**src/rtl/sd_cmd_tx.sv**
```systemverilog
// sd_cmd_tx: SD card CMD-line frame transmitter.
// Builds the 48-bit command frame and shifts it out MSB-first, one bit per clock,
// then enforces an NCC-cycle idle gap before the next frame.
// Optional feature: define SD_CMD_TX_CRC7_EN to build the internal CRC7 generator;
// otherwise bits 7:1 of the frame come from crcin latched at start.
module sd_cmd_tx #(
    parameter int NCC = 8
) (
    input  logic        clk,
    input  logic        reset,
    input  logic        start,
    input  logic [5:0]  cmdidx,
    input  logic [31:0] arg,
    input  logic [6:0]  crcin,
    output logic        cmdout,
    output logic        cmdtsen,
    output logic        tcvcptdone,
    output logic        busy
);

    localparam int GW = (NCC > 1) ? $clog2(NCC) : 1;

    typedef enum logic [1:0] {IDLE, SEND, DONE, GAP} state_t;

    state_t        state_reg, state_next;
    logic [46:0]   shift_reg, shift_next;     // frame bits not yet on the line
    logic [5:0]    bit_cnt_reg, bit_cnt_next; // index of the bit currently driven
    logic [GW-1:0] gap_cnt_reg, gap_cnt_next;
    logic          cmdout_reg, cmdout_next;
    logic          cmdtsen_reg, cmdtsen_next;
    logic          done_reg, done_next;
    logic          busy_reg, busy_next;

    logic [6:0]    crc7;
    logic [47:0]   frame;
    logic          gap_last;
    logic          ready;
    logic          accept;

`ifdef SD_CMD_TX_CRC7_EN
    // CRC7 (x^7+x^3+1, init 0) over start, transmission bit, index and argument,
    // unrolled as a 40-stage combinational chain evaluated at start.
    logic [39:0] crc_data;
    logic [6:0]  crc_chain [0:40];
    logic        crcin_unused;

    assign crc_data     = {2'b01, cmdidx, arg};
    assign crc_chain[0] = 7'd0;
    assign crcin_unused = ^crcin;

    generate
        for (genvar gi = 0; gi < 40; gi++) begin : g_crc
            logic fb;
            assign fb = crc_data[39-gi] ^ crc_chain[gi][6];
            assign crc_chain[gi+1] = {crc_chain[gi][5:0], 1'b0} ^ (fb ? 7'h09 : 7'h00);
        end
    endgenerate

    assign crc7 = crc_chain[40];
`else
    assign crc7 = crcin;
`endif

    assign frame    = {2'b01, cmdidx, arg, crc7, 1'b1};
    assign gap_last = (state_reg == GAP) && (gap_cnt_reg == GW'(NCC - 1));

    // The last gap cycle (or DONE when there is no gap) counts as free, so a
    // start held high is taken exactly NCC clocks after DONE: frames every 49+NCC.
    assign ready  = (state_reg == IDLE) || gap_last ||
                    ((state_reg == DONE) && (NCC == 0));
    assign accept = start && ready;

    // Next-state and next-output logic; all outputs are registered below.
    always_comb begin
        state_next   = state_reg;
        shift_next   = shift_reg;
        bit_cnt_next = bit_cnt_reg;
        gap_cnt_next = gap_cnt_reg;
        cmdout_next  = 1'b1;
        cmdtsen_next = 1'b0;
        done_next    = 1'b0;
        busy_next    = 1'b0;

        case (state_reg)
            IDLE: begin
            end
            SEND: begin
                cmdtsen_next = 1'b1;
                busy_next    = 1'b1;
                if (bit_cnt_reg == 6'd0) begin
                    state_next = DONE;
                    done_next  = 1'b1;
                end else begin
                    cmdout_next  = shift_reg[46];
                    shift_next   = {shift_reg[45:0], 1'b1};
                    bit_cnt_next = bit_cnt_reg - 6'd1;
                end
            end
            DONE: begin
                if (NCC == 0) begin
                    state_next = IDLE;
                end else begin
                    state_next   = GAP;
                    busy_next    = 1'b1;
                    gap_cnt_next = '0;
                end
            end
            GAP: begin
                if (gap_last) begin
                    state_next = IDLE;
                end else begin
                    busy_next    = 1'b1;
                    gap_cnt_next = gap_cnt_reg + GW'(1);
                end
            end
            default: begin
                state_next = IDLE;
            end
        endcase

        if (accept) begin
            state_next   = SEND;
            shift_next   = frame[46:0];
            bit_cnt_next = 6'd47;
            gap_cnt_next = '0;
            cmdout_next  = frame[47];
            cmdtsen_next = 1'b1;
            busy_next    = 1'b1;
        end
    end

    // State and output registers with synchronous active-low reset.
    always_ff @(posedge clk) begin
        if (!reset) begin
            state_reg   <= IDLE;
            shift_reg   <= '0;
            bit_cnt_reg <= '0;
            gap_cnt_reg <= '0;
            cmdout_reg  <= 1'b1;
            cmdtsen_reg <= 1'b0;
            done_reg    <= 1'b0;
            busy_reg    <= 1'b0;
        end else begin
            state_reg   <= state_next;
            shift_reg   <= shift_next;
            bit_cnt_reg <= bit_cnt_next;
            gap_cnt_reg <= gap_cnt_next;
            cmdout_reg  <= cmdout_next;
            cmdtsen_reg <= cmdtsen_next;
            done_reg    <= done_next;
            busy_reg    <= busy_next;
        end
    end

    assign cmdout     = cmdout_reg;
    assign cmdtsen    = cmdtsen_reg;
    assign tcvcptdone = done_reg;
    assign busy       = busy_reg;

endmodule
```
**config.mk**
```make
export PLATFORM = ihp-sg13g2
export DESIGN_NAME = sd_cmd_tx
export DESIGN_NICKNAME = d
export VERILOG_FILES = /design/src/rtl/sd_cmd_tx.sv
export SDC_FILE = /design/constraint.sdc
export NUM_CORES = 1
export LEC_CHECK = 0
export BUFFER_PORTS_ARGS = -buffer_cell sg13g2_buf_2
export CAP_MARGIN = 40
export CORE_MARGIN = 20
export CORE_UTILIZATION = 45
export DETAILED_ROUTE_END_ITERATION = 8
export PLACE_DENSITY = 0.77
export RECOVER_POWER = 25
export SETUP_SLACK_MARGIN = 0.1
export SYNTH_ARGS = -nofsm -noshare
export SYNTH_HDL_FRONTEND = slang
export SYNTH_SLANG_ARGS = --single-unit
```
**constraint.sdc**
```tcl
create_clock -name clk -period 1.1 [get_ports clk]
set_input_delay 0.165 -clock clk [delete_from_list [all_inputs] [get_ports clk]]
set_output_delay 0.165 -clock clk [all_outputs]
set_load 0.02 [all_outputs]
```
# Word level (Yosys, flattened, before mapping)
# Cells that the tools add are included.
classes:
  bitwise: 2
  magnitude_cmp: 0
  div: 0
  n_shift: 0
  multipliers: 0
  eq_ne: 10
  mux: 21
  n_reduce_logical: 17
  addsub: 2
op_table:
  columns: ["cell", "count"]
  rows:
  - ["$mux W47", 3]
  - ["$mux W6", 3]
  - ["$mux W1", 9]
  - ["$ne A2 B2 Y1 const B", 4]
  - ["$reduce_and A2 Y1", 4]
  - ["$logic_not A6 Y1", 1]
  - ["$ne A3 B3 Y1 const B", 2]
  - ["$pmux W2 S3", 1]
  - ["$pmux W3 S2", 1]
  - ["$reduce_and A3 Y1", 2]
  - ["$sub A6 B1 Y6 const B", 1]
  - ["$eq A2 B2 Y1 const B", 2]
  - ["$mux W2", 2]
  - ["$reduce_bool A2 Y1", 2]
  - ["$reduce_bool A4 Y1", 1]
  - ["$reduce_or A2 Y1", 2]
  - ["$add A3 B1 Y3 const B", 1]
  - ["$eq A3 B3 Y1 const B", 1]
  - ["$mux W3", 1]
  - ["$reduce_bool A3 Y1", 1]
  - ["$eq A2 B1 Y1 const B", 1]
  - ["$logic_and A1 B1 Y1", 2]
  - ["$logic_not A2 Y1", 1]
  - ["$not A1 Y1", 2]
  - ["2 further kinds", 2]
totals:
  word_cells: 62
  in_bits: 48
  memories: 0
  out_inout_bits: 4
  register_bits: 62
  ramBits: 0
  romBits: 0
  latch_bits: 0

# Logic depth before layout (Yosys ltp)
# Gate-level depths: netlist (run 1).
depth:
  depth_word: 6
  mapped_depth: 7
  mapped_depth_nobuf: 4

# Worst setup path after synthesis (run 1)
# OpenSTA, ideal clock, no wires.
synth_path:
  kind: "register -> register"
  startpoint: "register state_reg[1]"
  endpoint: "register shift_reg[46]"
  slack_ns: 0.090
  path_stages_with_launch: 8
  synth_period_minus_slack_ns: 1.010
  arrival_ns: 0.884
  required_time_ns: 0.974
  n_path_buf: 3
  setup_ns: 0.126
  cell_sequence: "dfrbpq_1 > buf_8 > and4_1 > a21o_1 > buf_8 > buf_8 > a22oi_1 > a21oi_1"
synth_between:
  elab_chain_len: 6
  word_cells_on_any_way: 10
  cone_classes: "eq/ne (3); mux (1); reduce/logical (6)"
synth_rtl:
  columns: ["item", "line", "rtl"]
  rows:
  - ["start, declared", "25", "state_t state_reg, state_next;"]
  - ["start signal, assigned", "144", "state_reg <= state_next;"]
  - ["$eq A2 B2 Y1", "65", "assign gap_last = (state_reg == GAP) && (gap_cnt_reg == GW'(NCC - 1));"]
  - ["$logic_and A1 B1 Y1", "65", null]
  - ["$logic_or A1 B1 Y1", "69", "assign ready = (state_reg == IDLE) || gap_last ||"]
  - ["$logic_and A1 B1 Y1", "71", "assign accept = start && ready;"]
  - ["$ne A2 B2 Y1 (no line) or $reduce_bool A2 Y1 (tied branches)", null, null]
  - ["$reduce_and A2 Y1 (no line)", null, null]
  - ["end signal, assigned", "145", "shift_reg <= shift_next;"]
  - ["end, declared", "26", "logic [46:0] shift_reg, shift_next;"]
# Parallel ways exist; a longest one is shown, timed or not.
# A chain may end at the register's enable or synchronous reset.

# Worst setup path in the final report (run 1)
layout_path:
  startpoint: "register bit_cnt_reg[2]"
  endpoint: "register shift_reg[14]"
layout_between:
  elab_chain_len: 3
layout_rtl:
  columns: ["item", "line", "rtl"]
  rows:
  - ["start, declared", "27", "logic [5:0] bit_cnt_reg, bit_cnt_next;"]
  - ["start signal, assigned", "146", "bit_cnt_reg <= bit_cnt_next;"]
  - ["$logic_not A6 Y1", "90", "if (bit_cnt_reg == 6'd0) begin"]
  - ["$ne A2 B2 Y1 (no line)", null, null]
  - ["$reduce_and A2 Y1 (no line)", null, null]
# Every way passes these cells.

==> run_results.csv, run 1 <==
group,metric,value,unit
place,dpl.hpwl,8820,um
sta,grt_setup_unrepaired,"true",
layout,post-route-util,67.0,%
place,io_buffers,51,
layout,stdcell_count,537,
power,power_leakage,0.323,uW
layout,nNetsFinal,585,
synth,syn_area,5720,um^2
synth,syn_inst,345,
power,p_clk_share,25.6,%
layout,areaGrowthSynthToFinish,44.1,%
sta,maxSlewViolCount,0,
layout,diodes,0,
power,power.switching,1450,uW
sta,slew_headroom,90.0,%
sta,setup_violations,9,
die,die_h,153,um
worst_setup_path,worst_setup_path_start_kind,"flip-flop",
cts,cts_made_buffers,17,
die,rows,29,
cts,insertion_delay,0.33,ns
power,power_frac_seq,52.1,%
sta,finalCriticalPeriod,1.13,ns
synth,synth.distinct_cells,26,
global_routing,overflow,0,
cts,cts_tree,"done",
job,max_cap_viol_count,0,
layout,final_cell_mix,"62 x tiehi, 62 x buf_2, 57 x dfrbpq_1, 50 x o21ai_1, 50 x buf_1",
run_status,violations,"max-fanout violations, negative setup slack",
detailed_routing,vias_per_cell,5.80,
global_routing,grt_usage,7.22,%
worst_setup_path,required,1.30,ns
die,start_util,46.5,%
cts,cts_root_buffer,"buf_4",
layout,nFillCells,575,
layout,drive_above_1_share,32.4,%
place,post-place-cells,489,
detailed_routing,wl_per_cell,23.9,um
sta,tns,-0.0769,ns
sta,finalHoldViolations,0,
power,switching_share,21.5,%
sta,final.setup.worst_slack,-0.0273,ns
detailed_routing,drcViolationCount,0,
power,cellPowerDensity,818,nW/um^2
global_routing,antenna_found_initial,0,
min_path,hold_start,"arg[25]",
worst_setup_path,crit_start,"bit_cnt_reg[2]",
layout,stdcell_area,8250,um^2
cts,h-tree-depth,4,
power,peakVddDrop,6440,uV
detailed_routing,drt-total-wl,12900,um
layout,largest_register_ffs,47,
layout,multi_input_area,2470,um^2
cts,clock-sinks,62,
power,comb_power_share,22.3,%
worst_setup_path,rr_startpoint,"bit_cnt_reg[2]",
worst_setup_path,critPathArrivalTime,1.33,ns
detailed_routing,drtPass1Iterations,4,
run_status,outcome,"finished, violations left",
place,postPlaceCellArea,6900,um^2
detailed_routing,vias,3117,
synth,avgSynthCellArea,16.6,um^2
synth,synth_warnings,1,
cts,clk_path_buf_depth,2,
worst_setup_path,critPathCaptureType,"flip-flop",
synth,synth-seq-cells,62,
sta,worst_slew_pin_slew,0.250,ns
die,core_area,12300,um^2
die,die_w,153,um
detailed_routing,postRouteAntennaNets,0,
power,intPower,5290,uW
sta,fmax,887,MHz
min_path,hold_class,"input port to flip-flop",
synth,yosysSeqAreaShare,53.1,%
die,tap_cells,0,
sta,finClkSkew,0.00629,ns
global_routing,grt_max_degree,17,
detailed_routing,dr.first_iter.drc_count,173,
place,gp_congestion,0.503,
die,io_pins,52,
global_routing,grt_pass1_wl,19300,um
sta,timing.final.crit_share,102,%
worst_setup_path,critical_path.max_fanout,5,
cts,clk_pin_slew,0.03,ns
global_routing,grt_pass1_vias,3133,
sta,drv_fanout,1,
cts,ctsHoldBuffers,0,
layout,regArea,3050,um^2
worst_setup_path,worstSetupPathType,"flip-flop to flip-flop",
die,dieArea,23300,um^2
[logic make-up (layout without fill, tap and decap cells)]
group	count (synthesis)	count (layout)	share of synthesized area, %
AO/OA/AOI/OAI	162	162	27.7
other	1	62	0.127
AND/OR/NAND/NOR	79	79	11.3
flip-flops	62	62	53.1
buffers and inverters	41	172	7.83
[metrics by stage]
step | hold slack, ns | setup WS (ns) | power, uW
floorplan | 0.263 | 0.101 | 4200
global placement | 0.278 | -0.0747 | 4490
detailed placement | 0.283 | -0.135 | 4530
CTS | 0.0232 | 0.00334 | 6560
global route | 0.00963 | -0.0794 | 6990
finish | 0.0412 | -0.0273 | 6750
[routing by layer]
metal / vias to the layer above / wire length (um) / track usage [%] / part of all wire, %
Metal4: 4 / 484 / 0 / 3.8
Metal1: 1626 / - / - / -
Metal3: 94 / 5150 / 11.1 / 40
Metal5: - / 24 / 0 / 0.19
Metal2: 1393 / 7190 / 18.7 / 56
[power by group through the flow]
stage / Clock [uW] / Combinational, uW / Sequential, uW
floorplan: 0 / 689 / 3510
global placement: 0 / 976 / 3520
detailed placement: 0 / 1000 / 3530
CTS: 1760 / 1290 / 3510
global route: 1850 / 1600 / 3540
finish: 1730 / 1500 / 3520
[cells in the mapped netlist]
| cell | number | share of area, % |
|---|---|---|
| dfrbpq_1 | 62 | 53 |
| a21oi_1 | 58 | 9.2 |
| nand2_1 | 53 | 6.7 |
| o21ai_1 | 50 | 7.9 |
| a22oi_1 | 48 | 9.1 |
| buf_1 | 14 | 1.8 |
| buf_4 | 10 | 2.5 |
| inv_1 | 7 | 0.67 |
| nand3_1 | 6 | 0.95 |
| buf_2 | 5 | 0.79 |
| buf_8 | 5 | 2.1 |
| a221oi_1 | 4 | 1.0 |
| nor2_1 | 4 | 0.51 |
| and2_1 | 3 | 0.48 |
| nand2b_1 | 3 | 0.48 |
| nor3_1 | 2 | 0.32 |
| nor4_1 | 2 | 0.38 |
| a21o_1 | 1 | 0.22 |
| a21oi_2 | 1 | 0.25 |
| and4_1 | 1 | 0.25 |
| nand3b_1 | 1 | 0.22 |
| nor2b_1 | 1 | 0.16 |
| nor4_2 | 1 | 0.38 |
| or2_1 | 1 | 0.16 |
| or4_1 | 1 | 0.25 |
| tiehi | 1 | 0.13 |
[cell type report]
cell class | instances | area share, %
Sequential cell | 62 | 36.9
Multi-Input combinational cell | 241 | 29.9
Timing Repair Buffer | 146 | 22.3
Tie cell | 62 | 5.45
Clock buffer | 17 | 4.75
Inverter | 7 | 0.462
Clock inverter | 2 | 0.132
[repair_timing]
item,in CTS,in global routing
setup buffers,16,13
resized for setup,59,49
pin swaps,49,46
setup endpoints to repair,57,60
[worst paths after layout]
| path | to | slack, ns | depth (start not counted) |
|---|---|---|---|
| min | shift_reg[33] | 0.04 | 3 |
| max reg2reg | shift_reg[14] | -0.03 | 7 |
| min reg2reg | shift_reg[21] | 0.29 | 2 |
| max | shift_reg[14] | -0.03 | 7 |
[critical path, cell delays in order, from the launching register on]
cell and delay (ns):
dfrbpq_1 0.17, buf_2 0.08, nor4_2 0.19, a21oi_2 0.16, buf_8 0.12, buf_8 0.08
a22oi_1 0.12, a21oi_2 0.09
No activity file was read; power rests on OpenSTA's default activity.
==> inputs of run 2 (changes only) <==
--- a/config.mk
+++ b/config.mk
@@ -5,12 +5,13 @@
 export SDC_FILE = /design/constraint.sdc
 export NUM_CORES = 1
 export LEC_CHECK = 0
+export ABC_AREA = 1
 export BUFFER_PORTS_ARGS = -buffer_cell sg13g2_buf_2
 export CAP_MARGIN = 40
 export CORE_MARGIN = 20
 export CORE_UTILIZATION = 45
 export DETAILED_ROUTE_END_ITERATION = 8
-export PLACE_DENSITY = 0.77
+export PLACE_DENSITY = 0.76
 export RECOVER_POWER = 25
 export SETUP_SLACK_MARGIN = 0.1
 export SYNTH_ARGS = -nofsm -noshare
==> run_results.csv, run 2 <==
group,metric,value,unit
run_status,outcome,"finished, violations left",
run_status,violations,"max-fanout violations, negative setup slack",
synth,synth_top_cells_by_area,"dfrbpq_1 47%, nand2_1 15%, nand3_1 13%",
cts,ctsHoldBuffers,0,
job,max_cap_viol_count,0,
sta,finClkSkew,0.00725,ns
die,start_util,47.5,%
die,io_pins,52,
synth,synth_warnings,1,
detailed_routing,drcViolationCount,0,
layout,final_cell_mix,"108 x nand2_2, 92 x nand3_1, 72 x buf_1, 62 x tiehi, 61 x buf_2",
cts,insertion_delay,0.34,ns
global_routing,grt_usage,8.25,%
detailed_routing,vias,3886,
cts,clock-sinks,62,
die,core_area,13500,um^2
sta,maxSlewViolCount,0,
sta,setup_violations,53,
global_routing,antenna_found_initial,0,
layout,nNetsFinal,708,
layout,diodes,0,
global_routing,grt_pass1_wl,23900,um
synth,syn_area,6420,um^2
sta,timing.final.crit_share,111,%
detailed_routing,dr.first_iter.drc_count,302,
sta,fin_hold_ws,0.0853,ns
synth,synth.distinct_cells,22,
detailed_routing,drtPass1Iterations,4,
cts,h-tree-depth,4,
place,io_buffers,51,
cts,cts_root_buffer,"buf_4",
layout,areaGrowthSynthToFinish,56.3,%
place,postPlaceCellArea,7640,um^2
sta,worst_slew_pin_slew,0.200,ns
global_routing,overflow,0,
cts,cts_made_buffers,17,
sta,slew_headroom,92.0,%
layout,stdcell_count,673,
detailed_routing,vias_per_cell,5.77,
global_routing,grt_pass1_vias,3784,
worst_setup_path,critPathCaptureType,"flip-flop",
detailed_routing,postRouteAntennaNets,0,
synth,synth-seq-cells,62,
synth,yosysSeqAreaShare,47.3,%
detailed_routing,wl_per_cell,25.3,um
layout,stdcell_area,10000,um^2
synth,synthMostInstantiatedCell,"nand2_1",
synth,synth_ff_type,"dfrbpq_1",
worst_setup_path,worstSetupPathType,"flip-flop to flip-flop",
die,tap_cells,0,
layout,largest_register_ffs,47,
detailed_routing,drt-total-wl,17000,um
power,peakVddDrop,13100,uV
sta,final.setup.worst_slack,-0.117,ns
place,dpl.hpwl,9720,um
die,dieArea,25400,um^2
worst_setup_path,critical_path.max_fanout,8,
cts,cts_tree,"done",
global_routing,grt_max_degree,17,
worst_setup_path,worst_setup_path_start_kind,"flip-flop",
cts,clk_path_buf_depth,2,
synth,synth_commonest_cells,"131 x nand2_1, 92 x nand3_1, 62 x dfrbpq_1",
layout,drive_above_1_share,44.3,%
sta,grt_setup_unrepaired,"true",
sta,finalCriticalPeriod,1.22,ns
worst_setup_path,required,1.32,ns
min_path,hold_class,"input port to flip-flop",
sta,drv_fanout,1,
synth,yosys.area.top_type,"dfrbpq_1",
place,preCtsSetupSlack,-0.175,ns
place,gp_congestion,0.530,
synth,synth_top_cell_area_share,47.3,%
synth,syn_inst,449,
die,die_w,159,um
place,post-place-cells,603,
layout,mostFrequentLayoutCell,"nand2_2",
die,die_h,159,um
synth,avgSynthCellArea,14.3,um^2
sta,fmax,822,MHz
cts,clk_pin_slew,0.03,ns
worst_setup_path,critPathArrivalTime,1.44,ns
die,rows,30,
power,power_leakage,0.317,uW
sta,finalHoldViolations,0,
power,cellPowerDensity,757,nW/um^2
[run 2: cell types whose count changed after synthesis, sizes merged, moves of 4 or more]
cell,previous run,this run
nor2,4,13
nand3,6,92
buf,34,38
nor3,2,10
xnor2,0,4
inv,7,14
o21ai,50,5
nand2,53,147
a22oi,48,0
[run 2: path summary, 6_finish.rpt]
| path | start | end | slack [ns] | cells past startpoint |
|---|---|---|---|---|
| setup reg to reg | bit_cnt_reg[2] | shift_reg[15] | -0.12 | 8 |
| hold reg to reg | shift_reg[35] | shift_reg[35] | 0.31 | 2 |
| setup / recovery | bit_cnt_reg[2] | shift_reg[15] | -0.12 | 8 |
| hold / removal | arg[30] | shift_reg[38] | 0.09 | 3 |
[run 2: what timing repair did]
item / CTS / global route
gates cloned: 0 / 0
pin swaps: 36 / 47
endpoints found under the setup margin: 56 / 60
setup buffers: 27 / 11
gates resized for setup: 163 / 86
[run 2: power by group]
part           total, uW  internal (uW)  switching [uW]
registers           3460           3360             101
clock network       1940           1230             702
logic               2200           1170            1040
total               7600           5760            1840
[run 2: kinds of logic after synthesis]
family / share of synthesized area, %
AOI/OAI and AO/OA: 8.99
xor gates and xnor gates: 0.905
buffers and inverters: 8.00
DFF: 47.3
other: 0.113
and+or+nand+nor: 34.7
[run 2: through the flow]
step                      util, %  total power (uW)  setup TNS (ns)
final                        74.3              7600           -4.12
after global routing         74.3              7890           -6.74
after CTS                    69.9              7200               0
after detailed placement     56.6              4610           -4.59
after global placement       56.4              4570        -0.00897
after floorplan                 -              4280               0
[run 2: worst max-delay path, stage by stage (launching register included)]
cell      delay, ns
dfrbpq_2       0.19
nor3_2         0.11
nand4_1        0.19
nand2_2        0.15
nand2_2        0.12
buf_8          0.13
buf_16         0.09
nand2_1        0.05
a21oi_2        0.06
[run 2: area by class of cell]
type                    count  area (um^2)
fillers                   538         3470
inverters                  14         81.6
multi-input cells         334         3470
clock inverters             2         10.9
flip-flops and latches     62         3050
clock buffers              30          486
repair buffers            169         2490
tie cells                  62          450
[run 2: routing by layer]
metal   vias to the layer above  global-route usage, %  routed length (um)
Metal5                        -                      0                   0
Metal4                        0                  0.267                1270
Metal3                      184                   11.5                6210
Metal2                     1783                   22.7                9540
Metal1                     1919                      -                   -
==> inputs of run 3 (changes only) <==
==> constraint.sdc (replaced) <==
create_clock -name clk -period 1 [get_ports clk]
set_input_delay 0.15 -clock clk [delete_from_list [all_inputs] [get_ports clk]]
set_output_delay 0.15 -clock clk [all_outputs]
set_load 0.02 [all_outputs]
==> run_results.csv, run 3 (synthesis gave the netlist of run 2 again) <==
group,metric,value,unit
power,cellPowerDensity,837,nW/um^2
detailed_routing,wl_per_cell,20.9,um
detailed_routing,drcViolationCount,0,
worst_setup_path,required,1.20,ns
layout,stdcell_area,9510,um^2
cts,clk_pin_slew,0.03,ns
die,start_util,47.5,%
die,die_h,159,um
min_path,hold_class,"input port to flip-flop",
power,switching_share,22.7,%
power,intPower,6160,uW
die,die_w,159,um
sta,finalCriticalPeriod,1.15,ns
worst_setup_path,worst-path-stages,8,
layout,drive_above_1_share,36.6,%
die,dieArea,25400,um^2
power,p_clk_share,25.9,%
cts,h-tree-depth,4,
place,preCtsSetupSlack,-0.107,ns
cts,cts_root_buffer,"buf_4",
worst_setup_path,critPathCaptureType,"flip-flop",
worst_setup_path,rr_worst_depth,8,
worst_setup_path,critPathArrivalTime,1.35,ns
job,max_cap_viol_count,0,
worst_setup_path,slowest_delay,0.20,ns
die,io_pins,52,
sta,drv_fanout,1,
power,power.switching,1810,uW
cts,insertion_delay,0.33,ns
worst_setup_path,cp_cell_sequence,"nor3_2, nand4_1, nand2_2, nand2_2, buf_8, buf_8, nand2_2, a21oi_2",
place,gp_congestion,0.531,
sta,finClkSkew,0.00841,ns
die,tap_cells,0,
layout,final_cell_mix,"92 x nand3_1, 80 x nand2_1, 72 x buf_1, 71 x buf_2, 67 x nand2_2",
sta,slew_headroom,91.7,%
run_status,violations,"max-fanout violations, negative setup slack",
sta,grt_setup_unrepaired,"true",
sta,worst_slew_pin_slew,0.208,ns
global_routing,grt_max_degree,17,
global_routing,grt_usage,7.19,%
layout,nFillCells,627,
global_routing,grt_pass1_wl,21300,um
detailed_routing,vias_per_cell,5.34,
layout,areaGrowthSynthToFinish,48.3,%
cts,clock-sinks,62,
worst_setup_path,crit_path_frequent_cell,"nand2_2",
place,postPlaceCellArea,7860,um^2
global_routing,overflow,0,
layout,diodes,0,
sta,final.setup.worst_slack,-0.149,ns
power,power_leakage,0.325,uW
global_routing,grt_pass1_vias,3606,
die,rows,30,
detailed_routing,dr_wl_metal4,654,um
worst_setup_path,path_delay_family,"simple AND/OR/NAND/NOR gates",
min_path,min_delay_path_depth,3,
layout,mostFrequentLayoutCell,"nand3_1",
detailed_routing,wl_metal2,7990,um
cts,clk_path_buf_depth,2,
power,power_frac_seq,47.6,%
place,io_buffers,51,
global_routing,antenna_found_initial,0,
worst_setup_path,worstSetupPathType,"flip-flop to flip-flop",
sta,setup_violations,57,
detailed_routing,vias,3616,
detailed_routing,postRouteAntennaNets,0,
worst_setup_path,path_buf_inv,2,
worst_setup_path,worst_setup_path_start_kind,"flip-flop",
sta,timing.final.crit_share,115,%
place,dpl.hpwl,9860,um
power,power,7960,uW
sta,finalHoldViolations,0,
cts,ctsHoldBuffers,0,
die,core_area,13500,um^2
sta,fmax,870,MHz
cts,cts_made_buffers,17,
power,comb_power_share,26.5,%
cts,cts_tree,"done",
worst_setup_path,crit_slowest_cell,"dfrbpq_2",
detailed_routing,dr_wl_metal3,5470,um
power,peakVddDrop,23300,uV
layout,largest_register_ffs,47,
detailed_routing,drtPass1Iterations,4,
run_status,outcome,"finished, violations left",
worst_setup_path,critical_path.max_fanout,8,
layout,nNetsFinal,713,
detailed_routing,dr.first_iter.drc_count,177,
detailed_routing,drt-total-wl,14100,um
sta,maxSlewViolCount,0,
run 3: cell types whose count changed in the layout (fill, tap and decap cells not counted), moves of 10 or more:
cell     change
nand2_2     -41
a21oi_2     -11
buf_16      -14
nand2_1     +41
buf_2       +10
a21oi_1     +11
buf_8       +15
run 3: what timing repair did:
| action | CTS | global route |
|---|---|---|
| setup endpoints to repair | 60 | 61 |
| gates resized for setup | 104 | 56 |
| pin swaps | 22 | 30 |
| setup buffers | 13 | 11 |
run 3: power groups by stage:
| stage | clock network [uW] | logic (uW) | registers (uW) |
|---|---|---|---|
| 6_report | 2060 | 2110 | 3790 |
| 5_1_grt | 2240 | 2270 | 3810 |
| 4_1_cts | 2110 | 1790 | 3790 |
| 2_1_floorplan | 0 | 921 | 3800 |
| 3_5_place_dp | 0 | 1380 | 3810 |
| 3_3_place_gp | 0 | 1340 | 3800 |
run 3: stage by stage:
step                hold slack (ns)  setup TNS (ns)  utilization, %  std cells
global placement              0.292           -2.22            58.3        622
floorplan                     0.275           -1.04               -        510
global route                 0.0334           -9.25            70.5        677
detailed placement            0.299           -4.14            58.3        622
finish                       0.0451           -6.38            70.5        677
CTS                          0.0249           -3.88            67.2        666
run 3: worst paths after layout:
kind / start / end / slack (ns)
setup / recovery: bit_cnt_reg[2] / shift_reg[20] / -0.15
hold / removal: reset / shift_reg[39] / 0.05
setup reg to reg: bit_cnt_reg[2] / shift_reg[20] / -0.15
hold reg to reg: shift_reg[28] / shift_reg[28] / 0.31
run 3: final cells by class:
class	instances	area [um^2]	area share [%]
timing repair buffer	174	2210	23.2
inverter	14	83.5	0.877
tie	62	450	4.73
sequential	62	3050	32.1
clock inverter	2	10.9	0.114
multi-input combinational	334	3240	34.0
clock buffer	29	479	5.03
run 3: worst reg2reg max path, stage delays in order (launching register included):
cell,delay [ns]
dfrbpq_2,0.20
nor3_2,0.10
nand4_1,0.17
nand2_2,0.13
nand2_2,0.11
buf_8,0.13
buf_8,0.09
nand2_2,0.04
a21oi_2,0.06
run 3: layer usage:
metal / share of wire (%) / up-vias / global-route usage [%]
Metal5: 0 / - / 0
Metal4: 4.6 / 0 / 0.0890
Metal3: 39 / 103 / 10.9
Metal2: 57 / 1585 / 18.8
Metal1: - / 1928 / -
